## config.mk

```make
export PLATFORM = asap7
export DESIGN_NAME = cmd_engine
export DESIGN_NICKNAME = d
export VERILOG_FILES = /design/src/rtl/cmd_pkg.sv /design/src/rtl/cmd_pulse_seq.sv /design/src/rtl/cmd_engine.sv
export SDC_FILE = /design/constraint.sdc
export NUM_CORES = 1
export LEC_CHECK = 0
export BUFFER_PORTS_ARGS = -buffer_cell BUFx4_ASAP7_75t_R
export CELL_PAD_IN_SITES_DETAIL_PLACEMENT = 0
export CELL_PAD_IN_SITES_GLOBAL_PLACEMENT = 1
export CORE_ASPECT_RATIO = 1.5
export CORE_UTILIZATION = 35
export CORNER = WC
export CTS_CLUSTER_SIZE = 28
export DETAILED_ROUTE_END_ITERATION = 8
export PLACE_DENSITY = 0.64
export SLEW_MARGIN = 25
export SYNTH_ARGS = -nofsm -noshare
export SYNTH_HDL_FRONTEND = slang
export SYNTH_SLANG_ARGS = --single-unit
```

## constraint.sdc

```tcl
# times in ps, capacitances in fF
create_clock -name clk -period 832 [get_ports clk]
set_input_delay 41.6 -clock clk [delete_from_list [all_inputs] [get_ports clk]]
set_output_delay 41.6 -clock clk [all_outputs]
set_load 5 [all_outputs]
```

## src/rtl/cmd_pkg.sv

```systemverilog
// Shared constants, state encodings and helpers
// for the host command engine.
package cmd_pkg;

  localparam logic [7:0] OP_ID     = 8'h49;
  localparam logic [7:0] OP_SET_A  = 8'h41;
  localparam logic [7:0] OP_GET_A  = 8'h61;
  localparam logic [7:0] OP_SET_B  = 8'h42;
  localparam logic [7:0] OP_GET_B  = 8'h62;
  localparam logic [7:0] OP_GET_F  = 8'h73;
  localparam logic [7:0] OP_FLOAT  = 8'h66;
  localparam logic [7:0] OP_OFF_CW = 8'h4F;
  localparam logic [7:0] OP_SET_CW = 8'h4D;
  localparam logic [7:0] OP_CLK    = 8'h63;
  localparam logic [7:0] OP_ICLK   = 8'h43;
  localparam logic [7:0] OP_TICK   = 8'h54;
  localparam logic [7:0] OP_RD_MEM = 8'h72;
  localparam logic [7:0] OP_BRK    = 8'h52;
  localparam logic [7:0] OP_NOP    = 8'h4E;
  localparam logic [7:0] OP_NOP_FF = 8'hFF;
  localparam logic [7:0] OP_HALT   = 8'h51;
  localparam logic [7:0] RSP_UNK   = 8'h3F;

  localparam int ID_LEN  = 9;
  localparam int BRK_LEN = 4;
  localparam logic [8*ID_LEN-1:0]  ID_STR  = "VerilogVM";
  localparam logic [8*BRK_LEN-1:0] BRK_STR = "#BRK";

  typedef enum logic [2:0] {
    ST_IDLE,
    ST_ARG,
    ST_EXEC,
    ST_PULSE,
    ST_TX
  } state_t;

  typedef enum logic [1:0] {
    PM_CLK,
    PM_ICLK,
    PM_BOTH
  } pmode_t;

  typedef enum logic [1:0] {
    PS_IDLE,
    PS_HI1,
    PS_LOW,
    PS_HI2
  } pstate_t;

  function automatic int nbytes(input int w);
    return (w + 7) / 8;
  endfunction

  function automatic int imax(input int a, input int b);
    return (a > b) ? a : b;
  endfunction

endpackage

```

## src/rtl/cmd_pulse_seq.sv

```systemverilog
// CPU clock pulse sequencer: single clk, single iclk,
// or clk-gap-iclk, each phase PULSE_CYC cycles wide.
module cmd_pulse_seq
  import cmd_pkg::*;
#(
  parameter int PULSE_CYC = 1
) (
  input  logic       clk,
  input  logic       rst,
  input  logic       start,
  input  logic [1:0] mode,
  output logic       cpu_clk,
  output logic       cpu_iclk,
  output logic       done
);

  localparam int CNT_W = (PULSE_CYC > 1) ? $clog2(PULSE_CYC) : 1;
  localparam logic [CNT_W-1:0] LAST = CNT_W'(PULSE_CYC - 1);

  pstate_t          st_q, st_d;
  logic [CNT_W-1:0] cnt_q, cnt_d;
  logic [1:0]       mode_q, mode_d;
  logic             clk_q, clk_d;
  logic             iclk_q, iclk_d;
  logic             ph_end;

  assign ph_end = (cnt_q == LAST);

  always_comb begin
    st_d   = st_q;
    cnt_d  = cnt_q;
    mode_d = mode_q;
    done   = 1'b0;
    unique case (st_q)
      PS_IDLE: begin
        if (start) begin
          mode_d = mode;
          cnt_d  = '0;
          st_d   = (mode == PM_ICLK) ? PS_HI2 : PS_HI1;
        end
      end
      PS_HI1: begin
        if (ph_end) begin
          cnt_d = '0;
          if (mode_q == PM_BOTH) begin
            st_d = PS_LOW;
          end else begin
            st_d = PS_IDLE;
            done = 1'b1;
          end
        end else begin
          cnt_d = cnt_q + 1'b1;
        end
      end
      PS_LOW: begin
        if (ph_end) begin
          cnt_d = '0;
          st_d  = PS_HI2;
        end else begin
          cnt_d = cnt_q + 1'b1;
        end
      end
      PS_HI2: begin
        if (ph_end) begin
          cnt_d = '0;
          st_d  = PS_IDLE;
          done  = 1'b1;
        end else begin
          cnt_d = cnt_q + 1'b1;
        end
      end
      default: st_d = PS_IDLE;
    endcase
    // Registered outputs keep the pulses glitch-free.
    clk_d  = (st_d == PS_HI1);
    iclk_d = (st_d == PS_HI2);
  end

  always_ff @(posedge clk or negedge rst) begin
    if (!rst) begin
      st_q   <= PS_IDLE;
      cnt_q  <= '0;
      mode_q <= '0;
      clk_q  <= 1'b0;
      iclk_q <= 1'b0;
    end else begin
      st_q   <= st_d;
      cnt_q  <= cnt_d;
      mode_q <= mode_d;
      clk_q  <= clk_d;
      iclk_q <= iclk_d;
    end
  end

  assign cpu_clk  = clk_q;
  assign cpu_iclk = iclk_q;

endmodule

```

## src/rtl/cmd_engine.sv

```systemverilog
// Host command engine: byte-stream commands drive the
// CPU buses, control word and clocks; results stream back.
module cmd_engine
  import cmd_pkg::*;
#(
  parameter int              DATA_W      = 8,
  parameter int              ADDR_W      = 16,
  parameter int              CW_W        = 32,
  parameter int              FLAG_W      = 4,
  parameter logic [CW_W-1:0] CW_DEFAULT  = '0,
  parameter int              PULSE_CYC   = 1,
  parameter int              ARG_TIMEOUT = 1024
) (
  input  logic              clk,
  input  logic              rst,
  input  logic [7:0]        rx_data,
  input  logic              rx_valid,
  output logic              rx_ready,
  output logic [7:0]        tx_data,
  output logic              tx_valid,
  input  logic              tx_ready,
  input  logic [DATA_W-1:0] bus_in,
  input  logic [ADDR_W-1:0] addr_in,
  input  logic [FLAG_W-1:0] flags_in,
  output logic [DATA_W-1:0] data_out,
  output logic              data_oe,
  output logic [ADDR_W-1:0] addr_out,
  output logic              addr_oe,
  output logic [CW_W-1:0]   control_word,
  output logic              cpu_clk,
  output logic              cpu_iclk,
  output logic              err,
  output logic              halted
);

  localparam int NB_D   = nbytes(DATA_W);
  localparam int NB_A   = nbytes(ADDR_W);
  localparam int NB_C   = nbytes(CW_W);
  localparam int NB_F   = nbytes(FLAG_W);
  localparam int ARG_NB = imax(imax(NB_A, NB_D), NB_C);
  localparam int RSP_N  = imax(imax(ID_LEN, BRK_LEN),
                               imax(imax(NB_A, NB_D), NB_F));
  localparam int AC_W   = $clog2(ARG_NB + 1);
  localparam int RI_W   = $clog2(RSP_N + 1);
  localparam int TM_W   = $clog2(ARG_TIMEOUT + 1);
  localparam logic [TM_W-1:0] TM_LAST = TM_W'(ARG_TIMEOUT - 1);

  state_t              st_q, st_d;
  logic [7:0]          op_q, op_d;
  logic [AC_W-1:0]     cnt_q, cnt_d;
  logic [TM_W-1:0]     tmr_q, tmr_d;
  logic [ARG_NB*8-1:0] arg_q, arg_d;
  logic [RSP_N*8-1:0]  rsp_q, rsp_d;
  logic [RI_W-1:0]     len_q, len_d;
  logic [RI_W-1:0]     idx_q, idx_d;
  logic [DATA_W-1:0]   dout_q, dout_d;
  logic                doe_q, doe_d;
  logic [ADDR_W-1:0]   aout_q, aout_d;
  logic                aoe_q, aoe_d;
  logic [CW_W-1:0]     cw_q, cw_d;
  logic                err_q, err_d;
  logic                halted_q, halted_d;

  logic                rx_fire;
  logic                p_start;
  logic [1:0]          p_mode;
  logic                p_done;
  logic [NB_A*8-1:0]   a_ext;
  logic [NB_D*8-1:0]   d_ext;
  logic [NB_F*8-1:0]   f_ext;

  function automatic logic [AC_W-1:0] arg_len(input logic [7:0] op);
    case (op)
      OP_SET_A:                       arg_len = AC_W'(NB_A);
      OP_SET_B:                       arg_len = AC_W'(NB_D);
      OP_OFF_CW, OP_SET_CW, OP_RD_MEM: arg_len = AC_W'(NB_C);
      default:                        arg_len = '0;
    endcase
  endfunction

  always_comb begin
    a_ext = '0;
    d_ext = '0;
    f_ext = '0;
    a_ext[ADDR_W-1:0] = addr_in;
    d_ext[DATA_W-1:0] = bus_in;
    f_ext[FLAG_W-1:0] = flags_in;
  end

  assign rx_ready = ((st_q == ST_IDLE) && !halted_q) || (st_q == ST_ARG);
  assign rx_fire  = rx_valid && rx_ready;
  assign tx_valid = (st_q == ST_TX);
  assign tx_data  = tx_valid ? rsp_q[8*idx_q +: 8] : 8'h00;

  always_comb begin
    st_d     = st_q;
    op_d     = op_q;
    cnt_d    = cnt_q;
    tmr_d    = tmr_q;
    arg_d    = arg_q;
    rsp_d    = rsp_q;
    len_d    = len_q;
    idx_d    = idx_q;
    dout_d   = dout_q;
    doe_d    = doe_q;
    aout_d   = aout_q;
    aoe_d    = aoe_q;
    cw_d     = cw_q;
    err_d    = err_q;
    halted_d = halted_q;
    p_start  = 1'b0;
    p_mode   = PM_CLK;
    unique case (st_q)
      ST_IDLE: begin
        if (rx_fire) begin
          op_d  = rx_data;
          cnt_d = '0;
          tmr_d = '0;
          arg_d = '0;
          st_d  = (arg_len(rx_data) != '0) ? ST_ARG : ST_EXEC;
        end
      end
      ST_ARG: begin
        if (rx_fire) begin
          arg_d[8*cnt_q +: 8] = rx_data;
          tmr_d = '0;
          if ((cnt_q + 1'b1) == arg_len(op_q)) begin
            st_d = ST_EXEC;
          end else begin
            cnt_d = cnt_q + 1'b1;
          end
        end else if (tmr_q == TM_LAST) begin
          // Stalled host: drop the partial argument.
          st_d  = ST_IDLE;
          err_d = 1'b1;
        end else begin
          tmr_d = tmr_q + 1'b1;
        end
      end
      ST_EXEC: begin
        st_d  = ST_IDLE;
        idx_d = '0;
        unique case (op_q)
          OP_ID: begin
            rsp_d = '0;
            for (int i = 0; i < ID_LEN; i++)
              rsp_d[8*i +: 8] = ID_STR[8*(ID_LEN-1-i) +: 8];
            len_d = RI_W'(ID_LEN);
            st_d  = ST_TX;
          end
          OP_SET_A: begin
            aout_d = arg_q[ADDR_W-1:0];
            aoe_d  = 1'b1;
          end
          OP_GET_A: begin
            rsp_d = '0;
            rsp_d[NB_A*8-1:0] = a_ext;
            len_d = RI_W'(NB_A);
            st_d  = ST_TX;
          end
          OP_SET_B: begin
            dout_d = arg_q[DATA_W-1:0];
            doe_d  = 1'b1;
          end
          OP_GET_B: begin
            rsp_d = '0;
            rsp_d[NB_D*8-1:0] = d_ext;
            len_d = RI_W'(NB_D);
            st_d  = ST_TX;
          end
          OP_GET_F: begin
            rsp_d = '0;
            rsp_d[NB_F*8-1:0] = f_ext;
            len_d = RI_W'(NB_F);
            st_d  = ST_TX;
          end
          OP_FLOAT: begin
            doe_d = 1'b0;
            aoe_d = 1'b0;
          end
          OP_OFF_CW: begin
            doe_d = 1'b0;
            aoe_d = 1'b0;
            cw_d  = arg_q[CW_W-1:0];
          end
          OP_SET_CW: cw_d = arg_q[CW_W-1:0];
          OP_CLK: begin
            p_start = 1'b1;
            p_mode  = PM_CLK;
            st_d    = ST_PULSE;
          end
          OP_ICLK: begin
            p_start = 1'b1;
            p_mode  = PM_ICLK;
            st_d    = ST_PULSE;
          end
          OP_TICK: begin
            p_start = 1'b1;
            p_mode  = PM_BOTH;
            st_d    = ST_PULSE;
          end
          OP_RD_MEM: begin
            rsp_d = '0;
            len_d = RI_W'(NB_D);
            st_d  = ST_TX;
          end
          OP_BRK: begin
            rsp_d = '0;
            for (int i = 0; i < BRK_LEN; i++)
              rsp_d[8*i +: 8] = BRK_STR[8*(BRK_LEN-1-i) +: 8];
            len_d = RI_W'(BRK_LEN);
            st_d  = ST_TX;
          end
          OP_NOP, OP_NOP_FF: ;
          OP_HALT: halted_d = 1'b1;
          default: begin
            err_d = 1'b1;
            rsp_d = '0;
            rsp_d[7:0] = RSP_UNK;
            len_d = RI_W'(1);
            st_d  = ST_TX;
          end
        endcase
      end
      ST_PULSE: begin
        if (p_done) st_d = ST_IDLE;
      end
      ST_TX: begin
        if (tx_ready) begin
          if ((idx_q + 1'b1) == len_q) begin
            st_d = ST_IDLE;
          end else begin
            idx_d = idx_q + 1'b1;
          end
        end
      end
      default: st_d = ST_IDLE;
    endcase
  end

  always_ff @(posedge clk or negedge rst) begin
    if (!rst) begin
      st_q     <= ST_IDLE;
      op_q     <= '0;
      cnt_q    <= '0;
      tmr_q    <= '0;
      arg_q    <= '0;
      rsp_q    <= '0;
      len_q    <= '0;
      idx_q    <= '0;
      dout_q   <= '0;
      doe_q    <= 1'b0;
      aout_q   <= '0;
      aoe_q    <= 1'b0;
      cw_q     <= CW_DEFAULT;
      err_q    <= 1'b0;
      halted_q <= 1'b0;
    end else begin
      st_q     <= st_d;
      op_q     <= op_d;
      cnt_q    <= cnt_d;
      tmr_q    <= tmr_d;
      arg_q    <= arg_d;
      rsp_q    <= rsp_d;
      len_q    <= len_d;
      idx_q    <= idx_d;
      dout_q   <= dout_d;
      doe_q    <= doe_d;
      aout_q   <= aout_d;
      aoe_q    <= aoe_d;
      cw_q     <= cw_d;
      err_q    <= err_d;
      halted_q <= halted_d;
    end
  end

  cmd_pulse_seq #(
    .PULSE_CYC(PULSE_CYC)
  ) u_pulse (
    .clk     (clk),
    .rst     (rst),
    .start   (p_start),
    .mode    (p_mode),
    .cpu_clk (cpu_clk),
    .cpu_iclk(cpu_iclk),
    .done    (p_done)
  );

  assign data_out     = dout_q;
  assign data_oe      = doe_q;
  assign addr_out     = aout_q;
  assign addr_oe      = aoe_q;
  assign control_word = cw_q;
  assign err          = err_q;
  assign halted       = halted_q;

endmodule

```

### Word level (Yosys, flattened, before mapping)

Cells that the tools add are included.

| word-level totals | value |
|---|---|
| output and inout port bits | 72 |
| input bits | 40 |
| flip-flop bits (word level) | 204 |
| logic and storage cells | 173 |

| cells by class | value |
|---|---|
| muxes and demuxes | 58 |
| reduce and logical (&&, ||, !) cells | 36 |
| bitwise logic cells | 1 |
| $add $sub $neg | 5 |
| shifts and indexed selects | 3 |
| equal/unequal tests | 50 |

Operators by type and width:

| kind | count |
|---|---|
| 72-bit case mux with 7 select lines | 1 |
| 8-bit by 7-bit == test with 1-bit output, second input constant | 21 |
| 72-bit by 8-bit variable part select with 8-bit output | 1 |
| 32-bit two-way mux | 2 |
| 32-bit case mux with 2 select lines | 1 |
| 3-bit two-way mux | 14 |
| 6-bit negation with 34-bit output | 1 |
| 8-bit by 34-bit variable shift with 32-bit output, first input constant | 1 |
| 8-bit by 34-bit variable part select with 32-bit output | 1 |
| 11-bit two-way mux | 3 |
| 32-bit bitwise mux | 1 |
| 11-bit case mux with 2 select lines | 1 |
| 3-bit case mux with 3 select lines | 2 |
| 2-bit AND reduction | 9 |
| 17-bit OR reduction | 1 |
| 2-bit two-way mux | 8 |
| 2-bit inequality test, second input constant | 8 |
| 4-bit case mux with 4 select lines | 1 |
| 3-bit case mux with 5 select lines | 1 |
| 3-bit case mux with 2 select lines | 2 |
| 3-bit OR reduction | 4 |
| 11-bit by 1-bit adder with 11-bit output, second input constant | 1 |
| 11-bit by 10-bit == test with 1-bit output, second input constant | 1 |
| 11-bit OR reduction | 1 |
| other kinds (34) | 66 |

### Logic depth before layout (Yosys ltp)

Gate-level depths: netlist of the first run.

| depth | value |
|---|---|
| depth after elaboration | 10 |
| gate-level depth with buffers | 9 |
| depth with buffers taken out | 7 |

### By module

Synthesis of the first run repeated with hierarchy kept, for this count alone.

| unflattened totals | value |
|---|---|
| cells, all modules | 797 |
| area total of the unflattened synthesis | 113.622 um^2 |

By module, submodules not included:

| module | cells an instance | sequential area each (um^2) | times used | area each (um^2) |
|---|---|---|---|---|
| cmd_engine | 771 | 53.829 | 1 | 109.452 |
| cmd_pulse_seq | 26 | 2.274 | 1 | 4.170 |

### Least setup slack after synthesis of the first run

OpenSTA, ideal clock, no wires.

| timing path | value |
|---|---|
| path kind | register -> register |
| start | register op_q[6] |
| end | register rsp_q[7] |
| setup slack | 308.6 ps |
| data arrival time | 489.4 ps |
| data required time | 798.0 ps |
| period minus slack after synthesis | 523.4 ps |
| stages on the path, launching flop included | 9 |
| path buffers | 1 |
| setup time | 34.0 ps |
| cells stage by stage | DFFASRHQNx1 INVx3 AND4x2 AO32x1 AOI211x1 NAND2x2 BUFx6f AO221x1 OA21x2 |

| between the ends | value |
|---|---|
| word-level cells in the longest chain between the ends | 4 |
| elaborated cells on any way between the ends | 21 |
| classes of those cells | eq/ne (17); mux (1); bitwise (1); reduce/logical (2) |

RTL lines:

| what | line | source |
|---|---|---|
| start: declaration | cmd_engine.sv:49 | `logic [7:0] op_q, op_d;` |
| start signal: assignment | cmd_engine.sv:260 | `op_q <= op_d;` |
| branches (longest 4 deep; another with 72-bit case mux with 7 select lines) | -- |  |
| end signal: assignment | cmd_engine.sv:264 | `rsp_q <= rsp_d;` |
| end: declaration | cmd_engine.sv:53 | `logic [RSP_N*8-1:0] rsp_q, rsp_d;` |

Parallel ways; which one is timed is not known. The select of a mux whose other input is x is not followed.
A chain may end at the register's enable or synchronous reset.

### Final worst setup path of the first run

Same ends and word-level chain as after synthesis.

==> flow_summary.yaml, run 1 <==
setup_path:
  r2r_slack_ps: 186
  end_kind: "register"
  crit_type: "reg -> reg"
  critPathLaunchType: "register"
  reg2reg_from: "op_q[6]"
  r2r_cells: 8
  critPathMaxFanout: 25
  arrival_ps: 724
  r2r_end: "rsp_q[7]"
  critical_path_required_ps: 911
timing:
  relSlewSlack_pct: 34.3
  hold_viol_final: 0
  drv_slew: 0
  worst_slew_pin_slew_ps: 210
  max_freq_ghz: 1.55
  post-route-period-util_pct: 77.6
  setup_slack_ps: 186
  skew_ps: 8.93
  tns_ps: 0
  period_minus_slack_ps: 646
  finalSetupViolations: 0
  rsz0062_at_grt: "no"
cts:
  cts_buffer_depth: 2
  ctsHoldBuffers: 24
  htreeDepth: 4
  cts_tree: "done"
  clockRootBuffer: "BUFx8"
  cts_made_buffers: 17
  clock_latency_ps: 114
  cts.sinks: 148
  clk_pin_slew_ps: 19
  cts_setup_buffers: 0
power_and_ir_drop:
  p_leak_uw: 1.68
  ir_drop_mv: 2.13
  pwr-share-comb_pct: 44.6
  swShare_pct: 38.2
  p_per_area_nw_per_um2: 5300
  p_clk_share_pct: 26.6
  switching_power_uw: 290
  p_int_uw: 467
  p_seq_share_pct: 28.8
  finalPower_uw: 758
yosys:
  ys_ff_latch: 148
  synth_async_sr_flop_share_pct: 100
  synth_simple_gate_area_share_pct: 20.8
  yosys.area.top_type_share_pct: 49.4
  synth.distinct_cells: 37
  synth_ff_type: "DFFASRHQNx1"
  yosys_warnings: 1
  syn_inst: 798
  ys_seq_area_share_pct: 49.4
  synth_area_per_cell_sq_um: 0.142
  post-synth-top-count-cell: "DFFASRHQNx1"
  yosys-top-cells-count: "DFFASRHQNx1, INVx1, NAND2x1"
  synthAdderAreaFrac_pct: 0
  yosysTopAreaCell: "DFFASRHQNx1"
  synth_xor_area_share_pct: 1.98
  synth_comb_area_leader: "simple AND/OR/NAND/NOR gates"
  syn-cell-area_sq_um: 114
  synth.area.top_cells: "DFFASRHQNx1, OA21x2, NAND2x1, OAI21x1, INVx1"
  synth_compound_area_share_pct: 20.4
run_status:
  status: "finished clean"
global_routing:
  grt_overflow: 0
  grt_pass1_wl_mm: 4.03
  grt_start_max_net_pins: 79
  grt.total_usage_pct: 7.89
  grt_pass1_vias: 7265
hold_path:
  min-delay-start: "rx_data[1]"
  hold_path_class: "in -> reg"
  holdPathEnd: "op_q[1]"
  hold-path-cell-count: 3
floorplanning:
  start_util_pct: 35.5
  core.rowCount: 81
  io_pins: 112
  die_area_sq_um: 402
  die_w_microns: 16.7
  core_area_sq_um: 320
  die_h_microns: 24.1
layout:
  layout-drive-gt1-share_pct: 30.2
  diodes: 0
  layout.nets: 1111
  fin_cells: 1245
  area_delta_synth_final_pct: 25.9
place:
  post-place-cells: 1185
  dp_hpwl_mm: 1.84
  gp_congestion: 0.530
  port_buffers: 111
  dp_slack_ps: 223
drt:
  routedWlPerCell_microns: 2.05
  vias_per_cell: 6.46
  drt-total-wl_mm: 2.56
  detail-route-antenna-nets: 0
  vias: 8045
  drtPass1Iterations: 3
  drcViolationCount: 0
  dr.first_iter.drc_count: 196
job:
  max_cap_violations: 0
critical path, stage by stage (launching register included):
cell         delay [ps]
DFFASRHQNx1         121
INVx3                30
AND4x2               76
AO32x1               57
AOI211x1             81
NAND2x2             118
AO221x1              63
BUFx2                27
OA21x2               30
cell type report:
cell class	count	area, sq um
well taps	162	4.72
inverters	115	5.07
repair buffers	148	14.5
flip-flops and latches	148	56.1
multi-input cells	493	49.1
fillers	1797	177
tie cells	148	6.47
clock inverters	9	0.846
clock buffers	22	6.14
registers in the layout, indices dropped and copies added, names as in the netlist, 2 cells and up:
register and count:
arg_q 32, control_word 32, rsp_q 18, addr_out 16, tmr_q 11, data_out 8
op_q 8, idx_q 4, cnt_q 3, len_q 3, st_q 3, u_pulse.mode_q 2
u_pulse.st_q 2
cells in the final DEF (no fill, tap or decap), types with 3 or more instances in the layout:
master	n
AND4x1	18
BUFx6f	4
AO21x1	53
OA21x2	87
BUFx8	4
INVx6	3
OA211x2	10
AND2x2	22
AO221x1	3
OAI21x1	45
INVx3	4
XOR2x2	5
BUFx4	110
NAND2x1	88
NOR2x1	25
DFFASRHQNx1	148
BUFx16f	16
TIEHIx1	148
AO32x1	8
OR4x1	15
OR3x1	50
BUFx2	30
AND5x1	4
XNOR2x2	9
AO222x2	4
INVx1	113
AND3x1	31
OR2x2	4
per-stage QoR:
| stage | cell area [sq um] | utilization (%) | hold WS (ps) |
|---|---|---|---|
| global route | 143 | 44.7 | 0.261 |
| CTS | 142 | 44.5 | 0.274 |
| finish | 143 | 44.7 | 5.48 |
| detailed placement | 134 | 41.8 | 71.3 |
| floorplan | 120 | - | 13.4 |
| global placement | 133 | 41.7 | 70.8 |
how the worst max path moves through the flow:
| stage | slack [ps] | cells after the start | startpoint | end |
|---|---|---|---|---|
| after detailed placement | 223 | 7 | op_q[6] | rsp_q[7] |
| final | 186 | 8 | op_q[6] | rsp_q[7] |
| after floorplan | 309 | 8 | op_q[6] | rsp_q[7] |
| after global routing | 164 | 8 | op_q[5] | rsp_q[7] |
| after global placement | 236 | 7 | op_q[6] | rsp_q[7] |
| after CTS | 192 | 8 | op_q[6] | rsp_q[7] |
routing by layer:
layer | global-route usage, % | routed length [microns] | part of all wire [%] | vias to the layer above
M1 | - | - | - | 3077
M6 | 0 | 0 | 0 | 0
M7 | 0 | 0 | 0 | -
M5 | 2.90 | 99 | 3.9 | 0
M4 | 2.26 | 137 | 5.4 | 85
M3 | 15.6 | 1290 | 50 | 307
M2 | 18.1 | 1030 | 40 | 4576
power by group through the flow:
stage / combinational, uW / clock [uW] / sequential [uW]
4_1_cts: 341 / 205 / 218
6_report: 338 / 202 / 218
3_5_place_dp: 338 / 0 / 221
3_3_place_gp: 337 / 0 / 220
2_1_floorplan: 266 / 0 / 209
5_1_grt: 355 / 212 / 221
cell families (layout without fill, tap and decap cells):
kind of cell / count (synthesis) / in the layout
AO/OA/AOI/OAI: 218 / 218
XOR/XNOR: 14 / 14
buffers and inverters: 156 / 294
flip-flops: 148 / 148
other: 1 / 148
AND/OR/NAND/NOR: 261 / 261
(Power assumes the default switching activity.)
==> run 2: changes to the inputs <==
--- a/config.mk
+++ b/config.mk
@@ -5,6 +5,7 @@
 export SDC_FILE = /design/constraint.sdc
 export NUM_CORES = 1
 export LEC_CHECK = 0
+export ABC_AREA = 1
 export BUFFER_PORTS_ARGS = -buffer_cell BUFx4_ASAP7_75t_R
 export CELL_PAD_IN_SITES_DETAIL_PLACEMENT = 0
 export CELL_PAD_IN_SITES_GLOBAL_PLACEMENT = 1
==> constraint.sdc (replaced) <==
# times in ps, capacitances in fF
create_clock -name clk -period 646 [get_ports clk]
set_input_delay 32.3 -clock clk [delete_from_list [all_inputs] [get_ports clk]]
set_output_delay 32.3 -clock clk [all_outputs]
set_load 5 [all_outputs]
==> run 2 against run 1 <==
  * Setup slack got worse by 140 ps
  * Global-route usage barely moved
  * Synthesized cell count rose by 12%
  * Design area rose by 8.6%
  * The run now ends with hold timing unresolved
  * Worst hold slack got worse by 6.5 ps
  * Count of clock-buffer cells in the layout fell by 4
  * Clock power rose by 28%
  * Wire length rose by 7.6%
==> flow_summary.yaml, run 2 <==
run_status:
  violations: "hold timing"
  status: "finished with violations"
drt:
  drt-total-wl_mm: 2.75
  vias_per_cell: 6.08
  detail-route-antenna-nets: 0
  dr.first_iter.drc_count: 166
  vias: 8308
  drcViolationCount: 0
  drtPass1Iterations: 3
  routedWlPerCell_microns: 2.01
job:
  max_cap_violations: 0
setup_path:
  cpMostUsedCell: "AO21x1"
  end_kind: "output pin"
  slowest_stage: "DFFASRHQNx1"
  critical_path_required_ps: 614
  critPathLaunchType: "register"
  critPathMaxFanout: 9
  cpPeakStageDelay_ps: 96
  crit_type: "reg -> out"
  arrival_ps: 569
  crit_path_cell_trace: "BUFx2, INVx1, NOR2x1, AO22x1, AO21x1, AO21x1, AND2x2, BUFx4"
timing:
  period_minus_slack_ps: 602
  worst_slew_pin_slew_ps: 208
  rsz0062_at_grt: "no"
  post-route-period-util_pct: 93.1
  hold_viol_final: 1
  relSlewSlack_pct: 35.0
  whs_ps: -1.02
  drv_slew: 0
  skew_ps: 11.9
  finalSetupViolations: 0
  tns_ps: 0
  setup_slack_ps: 44.3
  max_freq_ghz: 1.66
yosys:
  ys_seq_area_share_pct: 45.4
  synth_area_per_cell_sq_um: 0.139
  syn-cell-area_sq_um: 124
  synth_ff_type: "DFFASRHQNx1"
  yosys.area.top_type_share_pct: 45.4
  yosys-top-cells-count: "INVx1, DFFASRHQNx1, NOR2x1"
  yosys_warnings: 1
  synth.distinct_cells: 42
  syn_inst: 891
  synth_async_sr_flop_share_pct: 100
  post-synth-top-count-cell: "INVx1"
  ys_ff_latch: 148
  yosysTopAreaCell: "DFFASRHQNx1"
  synth.area.top_cells: "DFFASRHQNx1, NOR2x1, AO21x1, INVx1, NAND2x1"
floorplanning:
  die_h_microns: 25.0
  die_area_sq_um: 434
  die_w_microns: 17.3
  core_area_sq_um: 347
  core.rowCount: 84
  start_util_pct: 35.7
  io_pins: 112
power_and_ir_drop:
  p_int_uw: 424
  switching_power_uw: 310
  p_per_area_nw_per_um2: 4740
  p_leak_uw: 1.78
  swShare_pct: 42.1
  ir_drop_mv: 2.39
  p_seq_share_pct: 26.1
  pwr-share-comb_pct: 38.7
  p_clk_share_pct: 35.2
cts:
  clk_pin_slew_ps: 20
  cts.sinks: 148
  cts_buffer_depth: 2
  clock_latency_ps: 117
  ctsHoldBuffers: 42
  htreeDepth: 4
  cts_setup_buffers: 0
  cts_made_buffers: 17
  clockRootBuffer: "BUFx8"
  cts_tree: "done"
layout:
  diodes: 0
  final_common_cell: "INVx1"
  fin_cells: 1367
  multiInputGateArea_sq_um: 56.1
  fillers: 1881
  layout.nets: 1226
  area_delta_synth_final_pct: 25.5
  seqCellArea_sq_um: 56.1
  layout-drive-gt1-share_pct: 24.7
  mostFrequentLayoutCells: "INVx1, DFFASRHQNx1, TIEHIx1"
place:
  gp_congestion: 0.539
  port_buffers: 111
  post-place-cells: 1292
  dp_hpwl_mm: 2.04
  dp_slack_ps: 84.6
global_routing:
  grt_start_max_net_pins: 68
  grt_overflow: 0
  grt_pass1_wl_mm: 4.25
  grt.total_usage_pct: 7.89
  grt_pass1_vias: 7880
hold_path:
  hold_path_class: "in -> async"
[run 2: final timing paths]
kind                           from          to  slack, ps  depth (start not counted)
hold reg to reg                 err         err         86                          1
setup reg to reg            op_q[2]    rsp_q[9]         76                          8
min in group clk           rx_valid     st_q[1]          8                          4
hold / removal                  rst    tmr_q[0]         -1                          4
max in group asynchronous       rst   arg_q[15]        568                          4
setup / recovery           idx_q[1]  tx_data[5]         44                          8
[run 2: cell families after synthesis]
kind of cell	after synthesis	share of synthesized area (%)
AND/OR/NAND/NOR	310	25.5
AO/OA/AOI/OAI	208	18.2
other	1	0.0354
flip-flops	148	45.4
XOR/XNOR	13	1.69
buffers and inverters	211	9.23
[run 2: worst max-delay path: cells and delay by family (launching register included)]
kind                   cells  cell delay (ps)
AOI/OAI and AO/OA          3              120
buffers and inverters      3              160
DFF                        1               96
and+or+nand+nor            2               75
[run 2: per-stage QoR]
step,util [%],hold WS [ps],total power [uW],instance area (sq um)
floorplan,-,4.05,437,130
global placement,41.5,67.0,477,144
detailed placement,41.6,67.4,478,144
CTS,44.8,0.0282,744,155
global route,44.8,5.03,766,155
finish,44.8,-1.02,736,155
[run 2: per-layer routing]
metal	global-route usage, %	share of wire, %	wire [microns]	vias to the layer above
M4	1.91	4.7	129	80
M6	0	0	0	0
M2	15.5	35	965	4672
M3	18.4	57	1570	292
M7	0	0	0	-
M5	2.17	3.2	87	0
M1	-	-	-	3264
[run 2: final cells by class]
class                   instances  area share, %
well taps                     168           3.16
multi-input cells             531           36.1
clock buffers                  18           3.53
repair buffers                168           10.3
clock inverters                14           1.61
tie cells                     148           4.17
inverters                     172           5.00
flip-flops and latches        148           36.1
[run 2: power by group through the flow]
stage          logic (uW)  clock network (uW)  registers [uW]
2_1_floorplan         248                   0             189
3_3_place_gp          282                   0             195
3_5_place_dp          283                   0             195
4_1_cts               288                 263             192
5_1_grt               302                 271             194
6_report              285                 259             192
